**config.mk**
```make
export PLATFORM = ihp-sg13g2
export DESIGN_NAME = rf_write_arbiter
export DESIGN_NICKNAME = d
export VERILOG_FILES = /design/src/rtl/rf_write_arbiter_pkg.sv /design/src/rtl/rf_write_arbiter_rr_arb3.sv /design/src/rtl/rf_write_arbiter.sv
export SDC_FILE = /design/constraint.sdc
export NUM_CORES = 1
export LEC_CHECK = 0
export BUFFER_PORTS_ARGS = -buffer_cell sg13g2_buf_2
export CAP_MARGIN = 20
export CORE_UTILIZATION = 50
export DETAILED_ROUTE_END_ITERATION = 12
export PLACE_DENSITY_LB_ADDON = 0.3
export SKIP_LAST_GASP = 1
export SLEW_MARGIN = 20
export SYNTH_ARGS = -nofsm -noshare
export SYNTH_HDL_FRONTEND = slang
export SYNTH_SLANG_ARGS = --single-unit
```
**constraint.sdc**
```tcl
create_clock -name i_clk -period 2 [get_ports i_clk]
set_input_delay 0.4 -clock i_clk [delete_from_list [all_inputs] [get_ports i_clk]]
set_output_delay 0.4 -clock i_clk [all_outputs]
set_load 0.05 [all_outputs]
```
**src/rtl/rf_write_arbiter_pkg.sv**
```systemverilog
// ---------------------------------------------------------------------------
// rf_write_arbiter_pkg
// Shared definitions for the register-file write-port arbiter.
//   NUM_REQ  : number of result producers sharing the write port
//   X0_IDX   : index of the hard-wired zero register (writes are dropped)
//   sel_e    : grant-select encoding driven on o_grant_sel
//   rr_pick  : round-robin pick of the first valid requester from a start
// ---------------------------------------------------------------------------
package rf_write_arbiter_pkg;

    localparam int NUM_REQ = 3;
    localparam int X0_IDX  = 0;

    typedef enum logic [1:0] {
        SEL_ALU  = 2'b00,
        SEL_LOAD = 2'b01,
        SEL_CSR  = 2'b10,
        SEL_NONE = 2'b11
    } sel_e;

    // Search order is start, start+1, start+2 (mod 3); the first valid
    // requester wins. A start of 3 can never be produced by the pointer
    // logic, but if it ever shows up it falls into the default arm and is
    // treated exactly like 0.
    function automatic sel_e rr_pick(input logic [NUM_REQ-1:0] valid,
                                     input logic [1:0]         start);
        sel_e pick;
        pick = SEL_NONE;
        case (start)
            2'd1: begin
                if      (valid[1]) pick = SEL_LOAD;
                else if (valid[2]) pick = SEL_CSR;
                else if (valid[0]) pick = SEL_ALU;
            end
            2'd2: begin
                if      (valid[2]) pick = SEL_CSR;
                else if (valid[0]) pick = SEL_ALU;
                else if (valid[1]) pick = SEL_LOAD;
            end
            default: begin
                if      (valid[0]) pick = SEL_ALU;
                else if (valid[1]) pick = SEL_LOAD;
                else if (valid[2]) pick = SEL_CSR;
            end
        endcase
        return pick;
    endfunction

endpackage

```
**src/rtl/rf_write_arbiter_rr_arb3.sv**
```systemverilog
// ---------------------------------------------------------------------------
// rr_arb3
// Three-way round-robin arbiter: priority pointer register plus the
// combinational pick. No grant is produced while stalled or in reset.
// Ports:
//   i_clk    : rising-edge clock
//   i_rst    : synchronous active-high reset (pointer -> 0, grants masked)
//   i_stall  : suppress all grants this cycle
//   i_valid  : per-requester request valid
//   o_grant  : one-hot grant (or zero)
//   o_idx    : encoded winner, SEL_NONE when nobody wins
// ---------------------------------------------------------------------------
module rr_arb3
    import rf_write_arbiter_pkg::*;
(
    input  logic               i_clk,
    input  logic               i_rst,
    input  logic               i_stall,
    input  logic [NUM_REQ-1:0] i_valid,
    output logic [NUM_REQ-1:0] o_grant,
    output logic [1:0]         o_idx
);

    logic [1:0] r_ptr;
    sel_e       w_idx;

    // Pick the winner for this cycle. Reset and stall both force "no
    // winner" so that ready stays low and the pointer does not move.
    always_comb begin
        w_idx = SEL_NONE;
        if (!i_rst && !i_stall) begin
            w_idx = rr_pick(i_valid, r_ptr);
        end
    end

    // Expand the encoded winner into the one-hot ready vector.
    always_comb begin
        o_grant = '0;
        case (w_idx)
            SEL_ALU:  o_grant = 3'b001;
            SEL_LOAD: o_grant = 3'b010;
            SEL_CSR:  o_grant = 3'b100;
            default:  o_grant = 3'b000;
        endcase
    end

    assign o_idx = w_idx;

    // After a grant the requester just served drops to lowest priority by
    // moving the pointer one past it; with no grant the pointer holds.
    always_ff @(posedge i_clk) begin
        if (i_rst) begin
            r_ptr <= 2'd0;
        end else if (w_idx != SEL_NONE) begin
            r_ptr <= (w_idx == SEL_CSR) ? 2'd0 : (2'(w_idx) + 2'd1);
        end
    end

endmodule

```
**src/rtl/rf_write_arbiter.sv**
```systemverilog
// ---------------------------------------------------------------------------
// rf_write_arbiter
// Shares the single register-file write port among ALU (0), load unit (1)
// and CSR/mul-div (2) using round-robin arbitration, and registers the
// winning address/data onto the write port one cycle after acceptance.
// Ports:
//   i_clk, i_rst            : clock, synchronous active-high reset
//   i_stall                 : freeze arbitration (no grants)
//   i_req_valid/o_req_ready : per-requester valid/ready handshake
//   i_req_addrN/i_req_dataN : destination and data for requester N
//   o_grant_sel             : registered winner code, 2'b11 when none
//   o_wr_en/o_wr_addr/o_wr_data : register-file write port
// ---------------------------------------------------------------------------
module rf_write_arbiter
    import rf_write_arbiter_pkg::*;
#(
    parameter int DATA_WIDTH = 32,
    parameter int ADDR_WIDTH = 5
) (
    input  logic                  i_clk,
    input  logic                  i_rst,
    input  logic                  i_stall,
    input  logic [NUM_REQ-1:0]    i_req_valid,
    output logic [NUM_REQ-1:0]    o_req_ready,
    input  logic [ADDR_WIDTH-1:0] i_req_addr0,
    input  logic [ADDR_WIDTH-1:0] i_req_addr1,
    input  logic [ADDR_WIDTH-1:0] i_req_addr2,
    input  logic [DATA_WIDTH-1:0] i_req_data0,
    input  logic [DATA_WIDTH-1:0] i_req_data1,
    input  logic [DATA_WIDTH-1:0] i_req_data2,
    output logic [1:0]            o_grant_sel,
    output logic                  o_wr_en,
    output logic [ADDR_WIDTH-1:0] o_wr_addr,
    output logic [DATA_WIDTH-1:0] o_wr_data
);

    logic [NUM_REQ-1:0]    w_grant;
    logic [1:0]            w_idx;
    logic [ADDR_WIDTH-1:0] w_sel_addr;
    logic [DATA_WIDTH-1:0] w_sel_data;
    logic                  w_accept;

    logic [1:0]            r_grant_sel;
    logic                  r_wr_en;
    logic [ADDR_WIDTH-1:0] r_wr_addr;
    logic [DATA_WIDTH-1:0] r_wr_data;

    rr_arb3 u_rr_arb3 (
        .i_clk   (i_clk),
        .i_rst   (i_rst),
        .i_stall (i_stall),
        .i_valid (i_req_valid),
        .o_grant (w_grant),
        .o_idx   (w_idx)
    );

    assign o_req_ready = w_grant;
    assign w_accept    = (w_idx != SEL_NONE);

    // 3:1 write-data select keyed by the encoded winner.
    always_comb begin
        w_sel_addr = '0;
        w_sel_data = '0;
        case (w_idx)
            SEL_ALU: begin
                w_sel_addr = i_req_addr0;
                w_sel_data = i_req_data0;
            end
            SEL_LOAD: begin
                w_sel_addr = i_req_addr1;
                w_sel_data = i_req_data1;
            end
            SEL_CSR: begin
                w_sel_addr = i_req_addr2;
                w_sel_data = i_req_data2;
            end
            default: begin
                w_sel_addr = '0;
                w_sel_data = '0;
            end
        endcase
    end

    // Write-port registers. A write to x0 is still accepted (and still
    // consumes a round-robin turn) but never asserts the write enable.
    // With no transfer, address and data keep their last values so the
    // register file inputs do not toggle needlessly.
    always_ff @(posedge i_clk) begin
        if (i_rst) begin
            r_grant_sel <= SEL_NONE;
            r_wr_en     <= 1'b0;
            r_wr_addr   <= '0;
            r_wr_data   <= '0;
        end else if (w_accept) begin
            r_grant_sel <= w_idx;
            r_wr_en     <= (w_sel_addr != ADDR_WIDTH'(X0_IDX));
            r_wr_addr   <= w_sel_addr;
            r_wr_data   <= w_sel_data;
        end else begin
            r_grant_sel <= SEL_NONE;
            r_wr_en     <= 1'b0;
        end
    end

    assign o_grant_sel = r_grant_sel;
    assign o_wr_en     = r_wr_en;
    assign o_wr_addr   = r_wr_addr;
    assign o_wr_data   = r_wr_data;

endmodule

```
* After elaboration in Yosys (flattened, before gate mapping)
Cells that the tools add are included.
** Cells by class
- Multipliers :: 0
- Reduce and logical (&&, ||, !) cells :: 6
- Div/mod/pow operators :: 0
- Shift-type cells :: 0
- Multiplexer cells :: 15
- Bitwise gates (word level) :: 1
- Add/subtract/negate cells :: 1
- Equal/unequal tests :: 5
- $lt $le $gt $ge :: 0
** Operators with widths (number)
- $pmux 32 s3 :: 1
- $mux 2 :: 10
- $pmux 5 s3 :: 1
- $pmux 3 s3 :: 1
- $reduce_bool 5->1 :: 1
- $eq 2x1->1 const B :: 2
- $eq 2x2->1 const B :: 2
- $pmux 2 s2 :: 1
- $add 2x1->2 const B :: 1
- $logic_not 1->1 :: 2
- $logic_not 2->1 :: 1
- $ne 2x2->1 const B :: 1
- $reduce_or 2->1 :: 1
- $logic_and 1x1->1 :: 1
- $mux 1 :: 1
- $not 1->1 :: 1
** Storage, ports and cells
- Bits in writable memories :: 0
- Memories kept :: 0
- Output and inout bits :: 43
- Latch bits :: 0
- Flip-flop bits (word level) :: 42
- ROM bits :: 0

* Depth between registers and ports, before layout
Gate-level depths: netlist (run 1).
- Word-level depth :: 8
- Mapped depth :: 9

* Cells and area by module
A second synthesis (run 1) with hierarchy kept.
** Second synthesis, totals
- Cell total of the unflattened synthesis :: 186
- Area total of the unflattened synthesis :: 4468.6 µm²
** Modules (own cells, without submodules)
- rf_write_arbiter :: seq. area each 1959.6 µm², cells an instance 146, instances 1, area an instance 4015.1 µm²
- rr_arb3 :: seq. area each 98.0 µm², cells an instance 40, instances 1, area an instance 453.6 µm²

* Worst setup path before layout (run 1)
No wires, ideal clock.
- Path kind :: in2reg
- From :: input i_req_valid[1]
- To :: register r_wr_en, in the netlist o_wr_en
- Required time :: 1.871 ns
- Slack :: 0.178 ns
- Setup time :: 0.129 ns
- Cell stages on the path :: 6
- Data arrival time :: 1.694 ns
- Cells stage by stage :: buf_4 -> nor2b_1 -> a22oi_1 -> a221oi_1 -> a221oi_1 -> nand4_1
** On the way
- Cells in the longest elaborated chain, start to end :: 8
- Elaborated cells on any way between the ends :: 16
- Those cells by class :: 3 x eq/ne; 9 x mux; 1 x bitwise; 3 x reduce/logical
** RTL lines
- from (decl) :: line rf_write_arbiter.sv:23 : input logic [NUM_REQ-1:0] i_req_valid,
- $mux 2 :: line rf_write_arbiter_pkg.sv:38 : else if (valid[1]) pick = SEL_LOAD;
- $mux 2 :: line rf_write_arbiter_pkg.sv:37 : else if (valid[0]) pick = SEL_ALU;
- $mux 2 :: line rf_write_arbiter_pkg.sv:36 : if (valid[2]) pick = SEL_CSR;
- $pmux 2 s2 (*) :: line rf_write_arbiter_pkg.sv:29 : case (start)
- $mux 2 (*) :: line rf_write_arbiter_rr_arb3.sv:31 : if (!i_rst && !i_stall) begin
- $eq 2x2->1, or another cell as far along :: line rf_write_arbiter.sv:64 : case (w_idx)
- $pmux 5 s3 or $not 1->1 (tied branches)
- $reduce_bool 5->1 or $reduce_or 2->1 (tied branches)
- to (signal assigned) :: line rf_write_arbiter.sv:96 : r_wr_en <= (w_sel_addr != ADDR_WIDTH'(X0_IDX));
- to (decl) :: line rf_write_arbiter.sv:44 : logic r_wr_en;
Mark *: on every way between the ends. The rest lies on a longest branch, timed or not.
A chain may end at the register's enable or synchronous reset.

* Final worst setup path (run 1)
- From :: input i_rst
- To :: output o_req_ready[2]
** On the way
- Cells in the longest elaborated chain, start to end :: 5
- Elaborated cells on any way between the ends :: 7
- Those cells by class :: 2 x eq/ne; 2 x mux; 3 x reduce/logical
** RTL lines
- from (decl) :: line rf_write_arbiter.sv:21 : input logic i_rst,
- $logic_not 1->1 (*) :: line rf_write_arbiter_rr_arb3.sv:31
- $logic_and 1x1->1 (*) :: line rf_write_arbiter_rr_arb3.sv:31
- $mux 2 (*) :: line rf_write_arbiter_rr_arb3.sv:31
- $eq 2x2->1, or another cell as far along :: line rf_write_arbiter_rr_arb3.sv:39 : case (w_idx)
- $pmux 3 s3 (*) :: line rf_write_arbiter_rr_arb3.sv:39
- to (decl) :: line rf_write_arbiter.sv:24 : output logic [NUM_REQ-1:0] o_req_ready,
Marked as above.

==> out/qor.log, run 1 <==
qor: logic_synthesis.synth_top_area_share 0.442
qor: pwr.power.leakage 201 nW
qor: clock_network.cts-buffers-inserted 9
qor: route.detail_route.vias_per_cell 5.50
qor: layout.share_of_layout_cells_above_drive_strength_1 0.443
qor: critical_path.worstReg2RegEnd o_wr_data[5]
qor: logic_synthesis.yosys.area_share.simple 0.131
qor: logic_synthesis.synth_xor_area_frac 0
qor: sta.report.final.slew_viol_count 0
qor: critical_path.rr_worst_depth 7
qor: clock_network.cts_max_path_buffers 2
qor: clock_network.worst_skew_pair.late_latency 0.22 ns
qor: floorplan.fp.dieArea 17300 µm²
qor: min_path.min_delay_path_depth 2
qor: clock_network.cts_setup_buffers 0
qor: route.antenna_viol_nets_final 0
qor: min_path.whs_endpoint u_rr_arb3.r_ptr[0]
qor: sta.fmax 557 MHz
qor: grt.grt_antenna_before_repair 0
qor: clock_network.cts_resized 0
qor: floorplan.core_region_area 9070 µm²
qor: flow_run.max_cap_viol_count 0
qor: logic_synthesis.synth_seq_area_share 0.442
qor: sta.rsz_0062_raised_after_global_routing no
qor: floorplan.tapcell.inserted 0
qor: clock_network.tritoncts done
qor: route.post_detailed_routing_wire_length 12000 µm
qor: place.place.port_buffers 159
qor: floorplan.die_h 131 µm
qor: layout.antenna-diode-count 0
qor: sta.layout_setup_ws 0.204 ns
qor: logic_synthesis.yosys-mux-area-fraction 0.303
qor: sta.setup_viol_count_final 0
qor: grt.grt_remaining_overflow 0
qor: logic_synthesis.synth_warnings 1
qor: logic_synthesis.synth.avg_cell_area 25.4 µm²
qor: floorplan.floorplan.initialDensity 0.513
qor: clock_network.cts_hold_buf 0
qor: pwr.worst_ir_drop_vdd 2.08 mV
qor: sta.hold_viol 0
qor: critical_path.critical_path_peak_fanout 8
qor: route.dr.pass1.iters 4
qor: logic_synthesis.synth_comb_area_leader multiplexers
qor: run_status.status finished clean
qor: critical_path.rrSetupSlack 0.39 ns
qor: grt.first_pass_grt_wire_length 17900 µm
qor: grt.globalRouteTotalUtil 0.0966
qor: sta.timing_worst_slew_pin_value 0.259 ns
qor: place.dp_hpwl 10400 µm
qor: place.gp_congestion 0.556
qor: clock_network.cts.htree.levels 3
qor: critical_path.timing_worst_setup_path_type input pin to output pin
qor: grt.grt_max_degree 9
qor: floorplan.die_x 131 µm
qor: sta.final.setup.tns 0 ns
qor: sta.fanout_violations 0
qor: clock_network.clk_transition_reported_paths 0.04 ns
qor: min_path.hp-class register to register
qor: logic_synthesis.post_synth_main_area_contributors dfrbpq_1 (44%), mux4_1 (30%), nor2b_1 (8.2%), buf_16 (2.9%), a221oi_1 (2.8%)
qor: min_path.hold_start u_rr_arb3.r_ptr[0]
qor: layout.area_overhead_vs_synth 38.3%
qor: route.route.vias.total 2213
qor: critical_path.setup.worst_path.start_class input pin
qor: pwr.power-per-cell-area 319 nW/µm²
qor: critical_path.critPathLaunch i_rst
qor: logic_synthesis.dominantRegCellSynth dfrbpq_1
qor: layout.final_core_util 0.709
qor: floorplan.placement_rows 25
qor: sta.period_share 0.898
qor: place.preCtsSetupSlack 0.118 ns
qor: floorplan.io_pins 160
qor: grt.first_global_vias 2426
qor: critical_path.cp.required 1.60 ns
qor: route.post_drt_wl_per_cell 29.8 µm
qor: route.drt_first_iter_violations 126
qor: sta.timing.clock.skew 0.00438 ns
qor: logic_synthesis.synth_cells 183
qor: clock_network.clock-sinks 42
qor: logic_synthesis.synth_area 4650 µm²
qor: sta.slew_headroom 0.897
qor: logic_synthesis.fraction_of_the_mapped_netlist_area_in_compound_gates 0.0452
qor: logic_synthesis.synth_cell_type_count 25
qor: layout.finish.net_count 515
qor: critical_path.critical_path_arrival 1.40 ns
qor: clock_network.ctsRootBufferMaster buf_4
qor: logic_synthesis.ys_ff_latch 42
qor: route.drc_errors 0
qor: sta.layout_min_cycle_time 1.80 ns
qor: logic_synthesis.post-synth-top-area-cell dfrbpq_1
qor: critical_path.timing.critical_path.to_type output pin
qor: critical_path.regToRegStartpoint u_rr_arb3.r_ptr[0]
[layout make-up]
| type | count | area (µm²) |
|---|---|---|
| Timing Repair Buffer | 179 | 1650 |
| Multi-Input combinational cell | 119 | 2230 |
| Sequential cell | 42 | 2060 |
| Clock inverter | 6 | 32.7 |
| Clock buffer | 9 | 131 |
| Tie cell | 42 | 305 |
| Fill cell | 457 | 2640 |
| Inverter | 5 | 27.2 |
[state kept, by name, indices dropped and copies added, names as in the netlist]
signal	cells
u_rr_arb3.r_ptr	2
o_grant_sel	2
o_wr_data	32
o_wr_addr	5
o_wr_en	1
[cells in the final DEF (no fill, tap or decap), drive strengths merged]
master,count
a21o,3
nor2b,43
nand4,1
tiehi,42
a221oi,9
mux4,37
a21oi,1
and3,3
dfrbpq,42
nand3,4
and2,3
nor4,1
nand2,2
a22oi,3
or2,4
buf,188
nand2b,2
inv,11
nor2,3
[through the flow]
stage / hold WS [ns] / cell area (µm²) / instances / power [mW]
after floorplan: 0.307 / 4950 / 224 / 1.55
after global placement: 0.332 / 6270 / 387 / 1.69
after global routing: 0.361 / 6430 / 402 / 2.13
final: 0.356 / 6430 / 402 / 2.05
after CTS: 0.356 / 6430 / 402 / 2.06
after detailed placement: 0.343 / 6270 / 387 / 1.70
[per-layer routing]
metal   track usage  vias up  routed length (µm)
Metal2        0.280      973                7040
Metal4      0.00492        0                 553
Metal1            -     1167                   -
Metal5            0        -                   0
Metal3        0.123       73                4390
[cells by family (layout without fill, tap and decap cells)]
family                 count (synthesis)  in the layout
DFF                                   42             42
buffers and inverters                 21            199
other                                  1             42
muxes                                 37             37
AOI/OAI and AO/OA                     16             16
and+or+nand+nor                       66             66
[power by group]
group	internal (mW)	switching [mW]	total, mW
combinational	0.239	0.225	0.464
clock	0.174	0.187	0.361
sequential	1.20	0.0196	1.22
total	1.62	0.431	2.05
[worst max-delay path by stage]
stage,to,cells past startpoint
2_1_floorplan,o_wr_en,6
3_3_place_gp,o_wr_data[4],8
3_5_place_dp,o_wr_data[5],8
4_1_cts,o_req_ready[2],7
5_1_grt,o_req_ready[2],7
6_report,o_req_ready[2],7
[Yosys cell counts, types with 2 or more instances]
| master | n |
|---|---|
| a21o_1 | 3 |
| a221oi_1 | 9 |
| a22oi_1 | 3 |
| and2_1 | 3 |
| and3_1 | 3 |
| buf_1 | 4 |
| buf_16 | 3 |
| buf_4 | 4 |
| buf_8 | 4 |
| dfrbpq_1 | 42 |
| inv_1 | 5 |
| mux4_1 | 37 |
| nand2_1 | 2 |
| nand2b_1 | 2 |
| nand3_1 | 4 |
| nor2_1 | 2 |
| nor2b_1 | 42 |
| or2_1 | 4 |
[critical path: stages]
cell     delay [ns]
buf_2          0.10
nor2_2         0.14
nor2b_2        0.18
and2_1         0.24
buf_8          0.16
nor2_1         0.04
buf_2          0.14
Power figures use the tool's default switching activity.
==> run 2, diff against run 1 <==
--- a/config.mk
+++ b/config.mk
@@ -7,7 +7,9 @@
 export LEC_CHECK = 0
 export BUFFER_PORTS_ARGS = -buffer_cell sg13g2_buf_2
 export CAP_MARGIN = 20
-export CORE_UTILIZATION = 50
+export CELL_PAD_IN_SITES_DETAIL_PLACEMENT = 1
+export CELL_PAD_IN_SITES_GLOBAL_PLACEMENT = 1
+export CORE_UTILIZATION = 40
 export DETAILED_ROUTE_END_ITERATION = 12
 export PLACE_DENSITY_LB_ADDON = 0.3
 export SKIP_LAST_GASP = 1
==> out/qor.log, run 2 (synthesis gave the netlist of run 1 again) <==
qor: sta.layout_min_cycle_time 1.77 ns [-0.0289 ns]
qor: floorplan.floorplan.initialDensity 0.409 [-0.104]
qor: sta.fanout_violations 0 [unchanged]
qor: sta.final.setup.tns 0 ns [unchanged]
qor: pwr.comb_power_share 0.225 [about the same]
qor: critical_path.rr_worst_depth 6 [-1]
qor: pwr.power_report.internal_total 1.62 mW [about the same]
qor: pwr.p_seq_frac 0.595 [-0.002]
qor: pwr.p_sw_frac 0.213 [+0.00277]
qor: route.dr.pass1.iters 4 [unchanged]
qor: route.post_drt_wl_per_cell 30.6 µm [+2.7%]
qor: clock_network.ctsRootBufferMaster buf_4
qor: place.dp_hpwl 10700 µm [+2.3%]
qor: sta.layout_setup_ws 0.233 ns [+0.0289 ns]
qor: layout.layout.cells.non_filler 406 [+1.0%]
qor: min_path.hold_start i_rst
qor: clock_network.tritoncts done
qor: critical_path.setup.worst_path.start_class input pin
qor: layout.area_overhead_vs_synth 38.6%
qor: clock_network.worst_skew_pair.late_latency 0.23 ns [about the same]
qor: critical_path.rrSetupSlack 0.48 ns [+0.09 ns]
qor: floorplan.fp.dieArea 20400 µm² [+18%]
qor: sta.timing.clock.skew 0.00465 ns [+0.000270 ns]
qor: grt.grt_remaining_overflow 0 [unchanged]
qor: critical_path.timing.critical_path.to_type output pin
qor: floorplan.io_pins 160 [unchanged]
qor: layout.antenna-diode-count 0 [unchanged]
qor: place.dp.cells 391 [+1.0%]
qor: sta.timing_worst_slew_pin_value 0.279 ns [+0.0198 ns]
qor: route.drt_first_iter_violations 160 [+27%]
qor: floorplan.die_h 143 µm [+8.7%]
qor: clock_network.cts_max_path_buffers 2 [unchanged]
qor: critical_path.worst_path_most_repeated_cell buf_2
qor: critical_path.crit_chain buf_2 -> nor2_2 -> nor2b_2 -> and2_1 -> nand2_1 -> inv_1 -> buf_2
qor: floorplan.core_region_area 11400 µm² [+25%]
qor: critical_path.cp.required 1.60 ns [about the same]
qor: pwr.power-per-cell-area 319 nW/µm² [+0.12%]
qor: place.preCtsSetupSlack 0.155 ns [+0.0367 ns]
qor: sta.final.hold.worst_slack 0.342 ns [-0.0143 ns]
qor: route.post_detailed_routing_wire_length 12400 µm [+3.7%]
qor: run_status.status finished clean
qor: critical_path.regToRegStartpoint u_rr_arb3.r_ptr[0]
qor: floorplan.die_x 143 µm [+8.7%]
qor: min_path.whs_endpoint o_wr_data[30]
qor: floorplan.tapcell.inserted 0 [unchanged]
qor: layout.layout_common_cells buf_2 (163), nor2b_1 (42), dfrbpq_1 (42), tiehi (42), mux4_1 (37)
qor: clock_network.cts_setup_buffers 0 [unchanged]
qor: grt.first_pass_grt_wire_length 18100 µm [+1.5%]
qor: clock_network.clk_transition_reported_paths 0.05 ns [about the same]
qor: pwr.power.leakage 311 nW [+55%]
qor: layout.mostFrequentLayoutCell buf_2
qor: grt.grt_antenna_before_repair 0 [unchanged]
qor: sta.setup_viol_count_final 0 [unchanged]
qor: place.place.port_buffers 159 [unchanged]
qor: pwr.worst_ir_drop_vdd 2.18 mV [+5.2%]
qor: layout.finish.net_count 519 [+0.78%]
qor: critical_path.critical_path_buf_inv_count 3 [unchanged]
qor: route.route.vias.total 2166 [-2.1%]
qor: sta.report.final.slew_viol_count 0 [unchanged]
qor: critical_path.timing.critical_path.max_delay_family simple AND/OR/NAND/NOR gates
qor: sta.fmax 566 MHz [+1.6%]
qor: sta.period_share 0.884 [-0.0144]
qor: place.gp_congestion 0.566 [+1.8%]
qor: clock_network.cts-buffers-inserted 9 [unchanged]
qor: min_path.hp-class input pin to register
qor: critical_path.critical_path_peak_fanout 8 [unchanged]
qor: grt.grt_max_degree 9 [unchanged]
qor: critical_path.critical_path_arrival 1.37 ns [-0.03 ns]
qor: critical_path.cp_slowest_stage_delay 0.22 ns [-0.02 ns]
qor: grt.first_global_vias 2427 [+0.041%]
qor: layout.final_core_util 0.566 [-0.143]
qor: sta.rsz_0062_raised_after_global_routing no
qor: clock_network.clock-sinks 42 [unchanged]
qor: grt.globalRouteTotalUtil 0.0837 [-0.0129]
qor: critical_path.worstReg2RegEnd o_wr_data[9]
qor: min_path.min_delay_path_depth 2 [unchanged]
qor: critical_path.critical_path.slowest_cell and2_1
qor: clock_network.cts_resized 0 [unchanged]
qor: sta.hold_viol 0 [unchanged]
qor: flow_run.max_cap_viol_count 0 [unchanged]
qor: pwr.clock_power_share 0.180 [+0.004]
qor: route.drc_errors 0 [unchanged]
qor: route.detail_route.vias_per_cell 5.33 [-3.1%]
qor: pwr.p_switching 0.438 mW [+1.7%]
qor: clock_network.cts.htree.levels 3 [unchanged]
qor: clock_network.cts_hold_buf 0 [unchanged]
qor: sta.slew_headroom 0.889 [-0.00791]
qor: layout.share_of_layout_cells_above_drive_strength_1 0.438 [-0.00436]
qor: floorplan.placement_rows 28 [+12%]
qor: route.antenna_viol_nets_final 0 [unchanged]
qor: critical_path.timing_worst_setup_path_type input pin to output pin
qor: layout.largest_register_ffs 32 [unchanged]
[run 2: cell types whose count changed in the layout (fill, tap and decap cells not counted)]
cell,before,now
buf_1,12,16
buf_8,2,1
buf_2,162,163
[run 2: metal layers]
metal	GRT usage	routed length (µm)	vias up
Metal2	0.229	7240	956
Metal4	0.00182	251	0
Metal1	-	-	1167
Metal3	0.118	4930	43
Metal5	0	0	-
[run 2: area by class of cell]
class | count | area, µm²
Multi-Input combinational cell | 119 | 2230
Timing Repair Buffer | 183 | 1660
Clock inverter | 6 | 32.7
Tie cell | 42 | 305
Sequential cell | 42 | 2060
Fill cell | 756 | 4930
Clock buffer | 9 | 131
Inverter | 5 | 27.2
[run 2: how the worst max path moves through the flow]
stage	start	endpoint	slack, ns	cells after the start
6_report	i_rst	o_req_ready[0]	0.23	7
5_1_grt	u_rr_arb3.r_ptr[0]	o_req_ready[0]	0.1	6
4_1_cts	u_rr_arb3.r_ptr[0]	o_req_ready[0]	0.23	6
3_5_place_dp	i_rst	o_wr_data[29]	0.16	8
3_3_place_gp	i_rst	o_wr_data[0]	0.26	8
2_1_floorplan	i_req_valid[1]	o_wr_en	0.18	6
[run 2: power by group through the flow]
stage / sequential, mW / combinational, mW / clock, mW
after floorplan: 1.33 / 0.226 / 0
final: 1.22 / 0.463 / 0.369
after detailed placement: 1.24 / 0.463 / 0
after CTS: 1.23 / 0.465 / 0.386
after global routing: 1.23 / 0.492 / 0.426
after global placement: 1.24 / 0.455 / 0
[run 2: metrics by stage]
stage / cell area, µm² / power [mW]
after floorplan: 4950 / 1.55
after detailed placement: 6280 / 1.70
after global routing: 6450 / 2.15
after global placement: 6280 / 1.69
after CTS: 6450 / 2.08
final: 6450 / 2.06
==> run 3, diff against run 2 <==
--- a/config.mk
+++ b/config.mk
@@ -9,7 +9,9 @@
 export CAP_MARGIN = 20
 export CELL_PAD_IN_SITES_DETAIL_PLACEMENT = 1
 export CELL_PAD_IN_SITES_GLOBAL_PLACEMENT = 1
+export CORE_MARGIN = 25
 export CORE_UTILIZATION = 40
+export CTS_BUF_LIST = sg13g2_buf_16
 export DETAILED_ROUTE_END_ITERATION = 12
 export PLACE_DENSITY_LB_ADDON = 0.3
 export SKIP_LAST_GASP = 1
==> out/qor.log, run 3 (synthesis gave the netlist of run 1 again) <==
qor: sta.period_share 0.856 [-0.0271]
qor: critical_path.timing_worst_setup_path_type input pin to output pin
qor: sta.final.hold.worst_slack 0.349 ns [+0.00724 ns]
qor: sta.fanout_violations 0 [unchanged]
qor: layout.mostFrequentLayoutCell buf_2
qor: floorplan.fp.dieArea 24900 µm² [+22%]
qor: pwr.design_power_total 2.64 mW [+28%]
qor: route.route.vias.total 2173 [+0.32%]
qor: route.post_drt_wl_per_cell 34.4 µm [+12%]
qor: floorplan.floorplan.initialDensity 0.410 [+0.00183]
qor: place.place.port_buffers 159 [unchanged]
qor: run_status.status finished clean
qor: sta.hold_viol 0 [unchanged]
qor: min_path.hold_start u_rr_arb3.r_ptr[0]
qor: layout.multi_input_comb_area 2230 µm² [unchanged]
qor: critical_path.crit_chain buf_2 -> buf_1 -> nor2b_1 -> a22oi_1 -> buf_1 -> a221oi_1 -> buf_2
qor: grt.grt_antenna_before_repair 0 [unchanged]
qor: sta.fmax 584 MHz [+3.2%]
qor: sta.layout_min_cycle_time 1.71 ns [-0.0542 ns]
qor: critical_path.regToRegStartpoint u_rr_arb3.r_ptr[0]
qor: critical_path.cp.required 1.60 ns [about the same]
qor: pwr.worst_ir_drop_vdd 5.69 mV [+160%]
qor: route.post_detailed_routing_wire_length 14000 µm [+13%]
qor: grt.grt_max_degree 9 [unchanged]
qor: layout.share_of_layout_cells_above_drive_strength_1 0.440 [+0.00138]
qor: flow_run.max_cap_viol_count 0 [unchanged]
qor: critical_path.timing.critical_path.to_type output pin
qor: floorplan.die_h 158 µm [+11%]
qor: clock_network.cts_resized 0 [unchanged]
qor: floorplan.die_x 158 µm [+11%]
qor: clock_network.cts-buffers-inserted 9 [unchanged]
qor: critical_path.critical_path_peak_fanout 6 [-2]
qor: layout.fillers 728 [-3.7%]
qor: clock_network.worst_skew_pair.late_latency 0.16 ns [-0.07 ns]
qor: sta.final.setup.tns 0 ns [unchanged]
qor: place.dpl_cell_area 6290 µm² [about the same]
qor: sta.slew_headroom 0.901 [+0.0119]
qor: sta.setup_viol_count_final 0 [unchanged]
qor: sta.timing_worst_slew_pin_value 0.249 ns [-0.0299 ns]
qor: clock_network.clock-sinks 42 [unchanged]
qor: critical_path.critPathLaunch i_req_valid[1]
qor: layout.finish.instance_area 6730 µm² [+4.4%]
qor: route.detail_route.vias_per_cell 5.34 [about the same]
qor: clock_network.ctsRootBufferMaster buf_16
qor: route.dr.pass1.iters 4 [unchanged]
qor: critical_path.critical_path_arrival 1.31 ns [-0.06 ns]
qor: clock_network.tritoncts done
qor: floorplan.core_region_area 11300 µm² [-0.45%]
qor: layout.area_overhead_vs_synth 44.7%
qor: layout.seq_cell_area 2060 µm² [unchanged]
qor: floorplan.placement_rows 28 [unchanged]
qor: grt.globalRouteTotalUtil 0.0760 [-0.00771]
qor: layout.largest_register_ffs 32 [unchanged]
qor: pwr.power-per-cell-area 392 nW/µm² [+23%]
qor: place.dp_hpwl 12200 µm [+15%]
qor: sta.report.final.slew_viol_count 0 [unchanged]
qor: grt.first_pass_grt_wire_length 19900 µm [+9.6%]
qor: layout.layout_common_cells buf_2 (165), nor2b_1 (42), dfrbpq_1 (42), tiehi (42), mux4_1 (37)
qor: route.antenna_viol_nets_final 0 [unchanged]
qor: route.drc_errors 0 [unchanged]
qor: floorplan.tapcell.inserted 0 [unchanged]
qor: critical_path.cp_slowest_stage_delay 0.19 ns [-0.03 ns]
qor: clock_network.cts_setup_buffers 0 [unchanged]
qor: pwr.power.leakage 300 nW [-3.7%]
qor: place.gp_congestion 0.569 [+0.60%]
qor: clock_network.cts_hold_buf 0 [unchanged]
qor: clock_network.cts.htree.levels 3 [unchanged]
qor: layout.finish.net_count 520 [+0.19%]
qor: floorplan.io_pins 160 [unchanged]
qor: sta.timing.clock.skew 0.00178 ns [-0.00286 ns]
qor: route.drt_first_iter_violations 143 [-11%]
qor: layout.antenna-diode-count 0 [unchanged]
qor: layout.final_core_util 0.594 [+0.0274]
qor: grt.grt_remaining_overflow 0 [unchanged]
qor: critical_path.setup.worst_path.start_class input pin
qor: critical_path.critical_path.slowest_cell buf_2
qor: clock_network.clk_transition_reported_paths 0.02 ns [-0.03 ns]
qor: clock_network.cts_max_path_buffers 2 [unchanged]
qor: sta.rsz_0062_raised_after_global_routing no
qor: grt.first_global_vias 2484 [+2.3%]
qor: min_path.hp-class register to register
-- run 3: final cells by class --
type | count | area share
multi-input combinational | 119 | 0.332
sequential | 42 | 0.306
timing repair buffer | 184 | 0.248
clock buffer | 9 | 0.0607
tie | 42 | 0.0453
clock inverter | 6 | 0.00485
inverter | 5 | 0.00405
-- run 3: path summary, 6_finish.rpt --
check / to / slack (ns) / cells past startpoint
worst max-delay path: o_req_ready[1] / 0.29 / 7
worst min-delay path: u_rr_arb3.r_ptr[0] / 0.35 / 2
worst max register to register: o_wr_data[22] / 0.45 / 7
worst min register to register: u_rr_arb3.r_ptr[0] / 0.35 / 2
-- run 3: layer usage --
metal | vias to the layer above | track usage | routed length [µm]
Metal3 | 29 | 0.0977 | 4880
Metal1 | 1169 | - | -
Metal4 | 3 | 0.000186 | 190
Metal2 | 972 | 0.221 | 8910
Metal5 | - | 0 | 7
-- run 3: stage by stage --
| stage | setup slack (ns) | cells |
|---|---|---|
| final | 0.287 | 407 |
| after global routing | 0.205 | 407 |
| after global placement | 0.262 | 392 |
| after CTS | 0.283 | 407 |
| after detailed placement | 0.189 | 392 |
| after floorplan | 0.178 | 224 |
-- run 3: worst max-delay path, delay by kind of cell --
family / cells / cell delay, ns
AOI/OAI and AO/OA: 2 / 0.25
and+or+nand+nor: 1 / 0.12
buffers and inverters: 4 / 0.53
-- run 3: power breakdown --
group	switching (mW)	internal (mW)	total (mW)
logic	0.230	0.239	0.469
registers	0.0190	1.21	1.23
clock network	0.280	0.662	0.942
